$ cat src/rtl/dps_dev_arb_pkg.sv
// dps_dev_arb_pkg: shared state type and constants for the device-query arbiter
package dps_dev_arb_pkg;
  localparam int DATA_W      = 32;
  localparam int DEF_N_REQ   = 4;
  localparam int DEF_TIMEOUT = 16;
  typedef enum logic [1:0] {IDLE, WAIT, RESP} arbState;
endpackage

$ cat src/rtl/dps_rr_picker.sv
// dps_rr_picker: combinational round-robin pick, searching upward from lastGrant+1
//   reqVec      in   N_REQ  request levels
//   lastGrant   in   index  most recently served requester
//   grantOneHot out  N_REQ  one-hot pick, all-zero when nothing requests
//   grantIdx    out  index  binary index of the pick
module dps_rr_picker #(
  parameter int N_REQ = 4
) (
  input  logic [N_REQ-1:0]         reqVec,
  input  logic [$clog2(N_REQ)-1:0] lastGrant,
  output logic [N_REQ-1:0]         grantOneHot,
  output logic [$clog2(N_REQ)-1:0] grantIdx
);
  localparam int IW = $clog2(N_REQ);
  logic [IW-1:0] cand;
  // Walk candidates farthest-first so the nearest requester after lastGrant overwrites the rest.
  always_comb begin
    cand     = '0;
    grantIdx = '0;
    for (int k = N_REQ; k >= 1; k--) begin
      cand = IW'((int'(lastGrant) + k) % N_REQ);
      if (reqVec[cand]) grantIdx = cand;
    end
    grantOneHot = (|reqVec) ? N_REQ'(1) << grantIdx : '0;
  end
endmodule

$ cat src/rtl/dps_dev_arbiter.sv
// dps_dev_arbiter: round-robin arbiter sharing one device query port among N_REQ requesters
//   iCLOCK, iRESET                        clock; asynchronous active-high reset
//   iREQ_VALID / oREQ_ACCEPT              per-requester request levels / one-cycle accept pulse
//   oDEV_REQ_VALID                        one-cycle request pulse to the device
//   iDEV_RSP_VALID / iDEV_RSP_DATA        device response strobe and data
//   oRSP_VALID / oRSP_DATA / oRSP_ERROR   per-requester response pulse, data, timeout flag
//   DPS_DEV_ARBITER_TIMEOUT_EN: when defined, a WAIT lasting TIMEOUT cycles ends with oRSP_ERROR=1
module dps_dev_arbiter
  import dps_dev_arb_pkg::*;
#(
  parameter int N_REQ   = DEF_N_REQ,
  parameter int TIMEOUT = DEF_TIMEOUT
) (
  input  logic              iCLOCK,
  input  logic              iRESET,
  input  logic [N_REQ-1:0]  iREQ_VALID,
  output logic [N_REQ-1:0]  oREQ_ACCEPT,
  output logic              oDEV_REQ_VALID,
  input  logic              iDEV_RSP_VALID,
  input  logic [DATA_W-1:0] iDEV_RSP_DATA,
  output logic [N_REQ-1:0]  oRSP_VALID,
  output logic [DATA_W-1:0] oRSP_DATA,
  output logic              oRSP_ERROR
);
  localparam int IW = $clog2(N_REQ);
  arbState           state, stateNext;
  logic [IW-1:0]     grantIdx, grantIdxNext, lastGrant, lastGrantNext, pickIdx;
  logic [N_REQ-1:0]  pickOneHot, acceptNext, rspValidNext;
  logic              devReqNext;
  logic [DATA_W-1:0] rspDataNext;
`ifdef DPS_DEV_ARBITER_TIMEOUT_EN
  logic [7:0]        waitCnt, waitCntNext;
  logic              rspErrNext;
`else
  assign oRSP_ERROR = 1'b0;
`endif

  dps_rr_picker #(.N_REQ(N_REQ)) uPicker (
    .reqVec(iREQ_VALID),
    .lastGrant(lastGrant),
    .grantOneHot(pickOneHot),
    .grantIdx(pickIdx)
  );

  // All outputs are registered: the *Next values computed here appear one cycle later.
  always_comb begin
    stateNext     = state;
    grantIdxNext  = grantIdx;
    lastGrantNext = lastGrant;
    acceptNext    = '0;
    devReqNext    = 1'b0;
    rspValidNext  = '0;
    rspDataNext   = oRSP_DATA;
`ifdef DPS_DEV_ARBITER_TIMEOUT_EN
    waitCntNext   = '0;
    rspErrNext    = 1'b0;
`endif
    case (state)
      IDLE: if (|iREQ_VALID) begin
        stateNext    = WAIT;
        grantIdxNext = pickIdx;
        acceptNext   = pickOneHot;
        devReqNext   = 1'b1;
      end
      WAIT: if (iDEV_RSP_VALID) begin
        stateNext    = RESP;
        rspDataNext  = iDEV_RSP_DATA;
        rspValidNext = N_REQ'(1) << grantIdx;
      end
`ifdef DPS_DEV_ARBITER_TIMEOUT_EN
      else if (waitCnt == 8'(TIMEOUT - 1)) begin
        stateNext    = RESP;
        rspDataNext  = '0;
        rspErrNext   = 1'b1;
        rspValidNext = N_REQ'(1) << grantIdx;
      end else waitCntNext = waitCnt + 8'd1;
`endif
      RESP: begin
        stateNext     = IDLE;
        lastGrantNext = grantIdx;
      end
      default: stateNext = IDLE;
    endcase
  end

  always_ff @(posedge iCLOCK or posedge iRESET)
    if (iRESET) begin
      state          <= IDLE;
      grantIdx       <= '0;
      lastGrant      <= IW'(N_REQ - 1);
      oREQ_ACCEPT    <= '0;
      oDEV_REQ_VALID <= 1'b0;
      oRSP_VALID     <= '0;
      oRSP_DATA      <= '0;
    end else begin
      state          <= stateNext;
      grantIdx       <= grantIdxNext;
      lastGrant      <= lastGrantNext;
      oREQ_ACCEPT    <= acceptNext;
      oDEV_REQ_VALID <= devReqNext;
      oRSP_VALID     <= rspValidNext;
      oRSP_DATA      <= rspDataNext;
    end

`ifdef DPS_DEV_ARBITER_TIMEOUT_EN
  always_ff @(posedge iCLOCK or posedge iRESET)
    if (iRESET) begin
      waitCnt    <= '0;
      oRSP_ERROR <= 1'b0;
    end else begin
      waitCnt    <= waitCntNext;
      oRSP_ERROR <= rspErrNext;
    end
`endif
endmodule

$ cat config.mk
export PLATFORM = ihp-sg13g2
export DESIGN_NAME = dps_dev_arbiter
export DESIGN_NICKNAME = d
export VERILOG_FILES = /design/src/rtl/dps_dev_arb_pkg.sv /design/src/rtl/dps_rr_picker.sv /design/src/rtl/dps_dev_arbiter.sv
export SDC_FILE = /design/constraint.sdc
export NUM_CORES = 1
export LEC_CHECK = 0
export BUFFER_PORTS_ARGS = -buffer_cell sg13g2_buf_2
export CORE_ASPECT_RATIO = 1.4
export CORE_MARGIN = 20
export CORE_UTILIZATION = 40
export CTS_CLUSTER_DIAMETER = 100
export DETAILED_ROUTE_END_ITERATION = 10
export GPL_TIMING_DRIVEN = 0
export PLACE_DENSITY = 0.68
export SYNTH_ARGS = -nofsm -noshare
export SYNTH_HDL_FRONTEND = slang
export SYNTH_SLANG_ARGS = --single-unit
$ cat constraint.sdc
create_clock -name iCLOCK -period 1.85 [get_ports iCLOCK]
set_input_delay 0.37 -clock iCLOCK [delete_from_list [all_inputs] [get_ports iCLOCK]]
set_output_delay 0.37 -clock iCLOCK [all_outputs]
set_load 0.01 [all_outputs]
==> run metrics, run 1 <==
status=finished, final reports clean; Fmax=859 MHz; Least-Margin Pin Slew=0.232 ns; simple-gate share of the synthesized area=0.0767; Metal2 usage=0.145; Core Region=0.00828 sq mm; layout cell share with drive strength beyond 1=0.426; Clk pwr share=0.108; Final min period=1.16 ns; Post-CTS Setup Inserts=0; peak supply drop=slightly below 4 mV; initial antenna violation count=0; total wire length=6.40 mm; Final Skew=0.00495 ns; vias=about 1,200; total power=about 3.5 mW; xor and xnor fraction of the mapped netlist area=0; Nets=270; Max Slew Vio Count=0; final setup vio count=0; Hold Fails Final Rpt=0; post_cts resized=0; largest net degree at the start of global routing=9; wire length per cell=27.8 um; Metal3 usage=0.0713; combinational family with the most area after synthesis=multiplexers; dpl cell area=between 0.004 and 0.005 sq mm; Vias/cell=5.33; Post-DP HPWL=5.18 mm; Starting Density=0.417; Post-Syn Instances=130; crit path launch type=flop; number of port buffers=79; setup TNS=0 ns; WP buf/inv=3; # H-tree levels=3; # DRC=0; family with the most delay on the worst path=buffers and inverters; mux share of post-synthesis cell area=0.170; Syn Nets=169; Synth area leaders=dfrbpq_1, mux2_1, buf_16; worst-path cell chain=nor2b_2 -> nand2_2 -> inv_8 -> buf_16 -> buf_1 -> mux2_1; CTS buffer count=9; later-pin clock latency in the skew report=0.23 ns; global-route wire length before repair=9.40 mm; GRT busiest layer=Metal2; Yosys top cell by area=dfrbpq_1; RSZ-0062 raised after global routing=no; cell-internal power=about 2.8 mW; MaxCap Viol Count=0; max-fanout violation count=0; post-route ant nets=0; flops & latches, synth=between 40 and 50; Final Cell Area=0.00439 sq mm; die width=119 um; Synth Flop Type=dfrbpq_1; post-synth top area share=0.666; WP data required=1.96 ns; Avg Synthesized Cell Area=26.6 sq um; Global Route Usage Sum=0.0516; final antenna diode count=0; number of clock sinks=47; Core Rows=28; Seq pwr share=0.608; initial DRC count=24; Finished Layout Cells=between 200 and 250; Rel. slew slack=0.907; # Taps=0; GP Congestion=0.536; Psw=around 760 uW; CTS Hold Bufs=0; complex-gate fraction of the synthesized area=0.0305; Synth top cells by count=dfrbpq_1, mux2_1, nor3_1; WHS=0.308 ns; # IOs=81; Synth-to-Final Area Change=27.0%; distinct cell type count after synthesis=25; die area=0.0178 sq mm; CTS tree=built; Clk pin slew, worst setup/hold paths=0.05 ns; Largest stage delay, worst path=0.21 ns; Sw Share=0.214; total gr overflow=0; critical-path maximum fanout=8; Critical Path Sink Type=flop; combinational share of power=0.284; CP max-delay cell=mux2_1; fin crit share=0.629; vias in the first global route=between 1,000 and 1,500; root buf cell=buf_4; Die H=150 um; CP arrival=1.27 ns; type of the worst min-delay path=reg2reg; count leader, synth=dfrbpq_1; Synth Cell Area=0.00345 sq mm; sequential fraction of the synthesis area=0.666; leak pwr=275 nW; PD cells=roughly 800 mW/mm^2; placed insts=220; Yosys warning count=1; crit path kind=reg2reg; grt Metal4 use=0; CTS max path bufs=2; TritonRoute pass-1 iters=4
-- metal layers --
metal / part of all wire / routed length, um
Metal2: 0.59 / 3760
Metal3: 0.40 / 2570
Metal4: 0.011 / 73
Metal5: 0 / 0
-- cell families (layout without fill, tap and decap cells) --
logic type | after synthesis | in the layout
flops | 47 | 47
compound gates | 10 | 10
buf+inv | 10 | 110
simple gates | 30 | 30
other cells | 1 | 1
mux | 32 | 32
-- metrics by stage --
step           setup WS [ns]  utilization
2_1_floorplan          0.451            -
3_3_place_gp           0.107        0.504
3_5_place_dp           0.568        0.513
4_1_cts                0.672        0.530
5_1_grt                0.598        0.530
6_report               0.686        0.530
-- layout by cell type, fill, tap and decap left out --
| master | count |
|---|---|
| nor2_1 | 4 |
| a21o_1 | 2 |
| o21ai_1 | 4 |
| buf_1 | 12 |
| nor2b_2 | 1 |
| inv_1 | 6 |
| buf_2 | 79 |
| a21oi_1 | 2 |
| mux2_1 | 29 |
| a221oi_1 | 1 |
| tielo | 1 |
| or2_2 | 1 |
| nand3_1 | 1 |
| buf_4 | 9 |
| and2_1 | 2 |
| or2_1 | 2 |
| inv_8 | 1 |
| nor3_1 | 7 |
| dfrbpq_1 | 47 |
| nand2_2 | 1 |
| a22oi_1 | 1 |
| nand2_1 | 5 |
| nand2b_1 | 3 |
| mux2_2 | 3 |
| nor2b_1 | 2 |
| nor4_1 | 1 |
| buf_16 | 3 |
-- worst paths after layout --
| kind | from | end | slack (ns) | depth (start not counted) |
|---|---|---|---|---|
| worst max-delay path | state[0]$_DFFE_PP0P_ | oRSP_DATA[28]$_DFFE_PP0P_ | 0.69 | 6 |
| worst min-delay path | grantIdx[0]$_DFFE_PP0P_ | oRSP_VALID[0]$_DFF_PP0_ | 0.31 | 1 |
| worst max register to register | state[0]$_DFFE_PP0P_ | oRSP_DATA[28]$_DFFE_PP0P_ | 0.69 | 6 |
| worst min register to register | grantIdx[0]$_DFFE_PP0P_ | oRSP_VALID[0]$_DFF_PP0_ | 0.31 | 1 |
| max in group asynchronous | iRESET | oDEV_REQ_VALID$_DFF_PP0_ | 0.89 | 5 |
| min in group asynchronous | iRESET | state[0]$_DFFE_PP0P_ | 0.47 | 3 |
-- cell type report --
class                   instances  area [sq um]
fillers                       453          3890
repair buffers                 90           797
tie cells                       1          7.26
clock inverters                 1          5.44
inverters                       6          45.4
plain buffers                   4           143
multi-input cells              72           956
clock buffers                   9           131
flip-flops and latches         47          2300
-- power groups by stage --
stage	clock network (mW)	registers, mW	logic [mW]
after floorplan	0	2.22	0.517
after CTS	0.399	2.15	1.02
after global placement	0	2.16	1.00
after detailed placement	0	2.16	1.03
after global routing	0.435	2.19	1.09
final	0.382	2.15	1.00
-- flip-flops by register name (all words and copies together), names as in the netlist --
signal / cells
grantIdx: 2
state: 2
oREQ_ACCEPT: 4
oRSP_DATA: 32
oRSP_VALID: 4
lastGrant: 2
oDEV_REQ_VALID: 1
No activity file was read; power rests on OpenSTA's default activity.
==> run 2: changes to the inputs <==
==> constraint.sdc (replaced) <==
create_clock -name iCLOCK -period 1.13 [get_ports iCLOCK]
set_input_delay 0.226 -clock iCLOCK [delete_from_list [all_inputs] [get_ports iCLOCK]]
set_output_delay 0.226 -clock iCLOCK [all_outputs]
set_load 0.01 [all_outputs]
==> run 2 against run 1 <==
Compared with the run above: non-clock buffer count grew 1; critical path depth unchanged; core utilization increased by 0.18 points; critical endpoint is now oRSP_DATA[19]$_DFFE_PP0P_; highest routed layer unchanged.
==> run metrics, run 2 (synthesis results as in run 1) <==
status=finished, final reports clean; # Taps=0 (unchanged); CTS max path bufs=2 (unchanged); critical path depth=6 (unchanged); Final Core Density=0.532 (+0.00175); final setup vio count=0 (unchanged); # DRC=0 (unchanged); Hold Fails Final Rpt=0 (unchanged); Core Rows=28 (unchanged); most frequent cells in the layout=buf_2, dfrbpq_1, mux2_1; WL Metal3=2.35 mm (-8.6%); critical-path maximum fanout=8 (unchanged); worst reg2reg path startpoint=state[0]$_DFFE_PP0P_; RSZ-0062 raised after global routing=no; total power=5.80 mW (+64%); GP Congestion=0.515 (-3.9%); # IOs=81 (unchanged); Clk pin slew, worst setup/hold paths=0.05 ns (about the same); Fmax=988 MHz (+15%); type of the worst min-delay path=in2reg; Post-DP HPWL=5.26 mm (+1.5%); Nets=271 (+0.37%); crit path launch=state[0]$_DFFE_PP0P_; MaxCap Viol Count=0 (unchanged); crit path launch type=flop; R2R setup slack=0.12 ns (-0.57 ns); TritonRoute pass-1 iters=4 (unchanged); most common cell after layout, fill and taps aside=buf_2; largest registers=oRSP_DATA x32, oREQ_ACCEPT x4, oRSP_VALID x4; wire length per cell=28.1 um (+1.1%); WP buf/inv=3 (unchanged); worst-path cell chain=nor2b_2 -> nand2_2 -> inv_8 -> buf_16 -> buf_2 -> mux2_1; WP data required=1.24 ns (-0.72 ns); Global Route Usage Sum=0.0531 (+0.00152); fin crit share=0.895 (+0.266); Final min period=1.01 ns (-0.152 ns); family with the most delay on the worst path=buffers and inverters; CTS Hold Bufs=0 (unchanged); die width=119 um (unchanged); total wire length=6.50 mm (+1.6%); PD cells=1320 mW/mm^2 (+64%); number of port buffers=79 (unchanged); layout cell share with drive strength beyond 1=0.442 (+0.0155); post-route ant nets=0 (unchanged); Final Cell Area=0.00440 sq mm (+0.33%); Most flops, register=oRSP_DATA; largest net degree at the start of global routing=9 (unchanged); Rel. slew slack=0.909 (+0.00163); number of clock sinks=47 (unchanged); CP arrival=1.12 ns (-0.15 ns); crit path kind=reg2reg; WL Metal2=4.13 mm (+10%); vias=1,192 (-2.7%); Metal4 routed WL=18 um (-75%); CTS tree=built; # H-tree levels=3 (unchanged); vias in the first global route=1,399 (+3.9%); Critical Path Sink Type=flop; Hold Path End=oRSP_DATA[16]$_DFFE_PP0P_; CTS buffer count=9 (unchanged); Vias/cell=5.16 (-3.1%); reg2reg path depth=6 (unchanged); worst hold path startpoint=iDEV_RSP_DATA[16]; initial antenna violation count=0 (unchanged); Worst Hold Path Cells=2 (+1); Largest register FFs=32 (unchanged); Least-Margin Pin Slew=0.228 ns (-0.00408 ns); root buf cell=buf_4; die area=0.0178 sq mm (unchanged); Synth-to-Final Area Change=27.4%; final antenna diode count=0 (unchanged); initial DRC count=44 (+83%); leak pwr=272 nW (-0.85%); CP max-delay cell=dfrbpq_1; Starting Density=0.417 (unchanged); Critical R2R Capture=oRSP_DATA[19]$_DFFE_PP0P_; Die H=150 um (unchanged); global-route wire length before repair=9.79 mm (+4.1%); total gr overflow=0 (unchanged); Final Skew=0.00472 ns (-0.000227 ns); peak supply drop=9.87 mV (+150%); Largest stage delay, worst path=0.19 ns (-0.02 ns); later-pin clock latency in the skew report=0.23 ns (about the same); Core Region=0.00828 sq mm (unchanged); Max Slew Vio Count=0 (unchanged); dpl cell area=0.00425 sq mm (about the same); max-fanout violation count=0 (unchanged)
==> run 2: cell count changes in the layout (fill, tap and decap cells not counted), sizes merged <==
cell	before	now
buf	103	104
==> run 2: power breakdown <==
part | switching [mW] | internal [mW]
logic | 0.665 | 0.989
registers | 0.241 | 3.27
clock network | 0.337 | 0.295
==> run 2: metal layers <==
layer / GRT usage / vias up / share of wire
Metal5: 0 / - / 0
Metal4: 0 / 0 / 0.0028
Metal3: 0.0695 / 5 / 0.36
Metal2: 0.155 / 500 / 0.64
Metal1: - / 687 / -
==> run 2: area by class of cell <==
| type | instances | area (sq um) |
|---|---|---|
| plain buffers | 4 | 143 |
| clock buffers | 9 | 131 |
| clock inverters | 1 | 5.44 |
| fillers | 456 | 3880 |
| inverters | 6 | 47.2 |
| multi-input cells | 72 | 956 |
| flip-flops and latches | 47 | 2300 |
| tie cells | 1 | 7.26 |
| repair buffers | 91 | 809 |
==> run 2: repair_timing <==
| item | in CTS | in global routing |
|---|---|---|
| pin swaps | 0 | 1 |
| setup endpoints to repair | 24 | 8 |
| setup buffers | 0 | 1 |
| gates resized for setup | 3 | 0 |
==> run 2: worst register-to-register path, stage by stage (launching register included) <==
cell and delay, ns:
dfrbpq_1 0.19, nor2b_2 0.12, nand2_2 0.10, inv_8 0.07, buf_16 0.08, buf_2 0.14, mux2_1 0.19
==> run 2: worst max-delay path by stage <==
stage                                      to  slack, ns
finish              oRSP_DATA[19]$_DFFE_PP0P_       0.12
detailed placement  oRSP_DATA[25]$_DFFE_PP0P_      -0.04
floorplan             grantIdx[0]$_DFFE_PP0P_       0.30
global route        oRSP_DATA[25]$_DFFE_PP0P_       0.05
global placement     oREQ_ACCEPT[0]$_DFF_PP0_       0.07
CTS                 oRSP_DATA[25]$_DFFE_PP0P_       0.04
==> run 2: per-stage QoR <==
stage                     TNS, ns  cells  setup WS [ns]  hold slack (ns)
after floorplan                 0    130          0.298            0.264
after global placement          0    209         0.0700            0.286
after detailed placement   -0.798    220        -0.0423            0.285
after CTS                       0    230         0.0415            0.170
after global routing            0    231         0.0513            0.160
final                           0    231          0.118            0.183
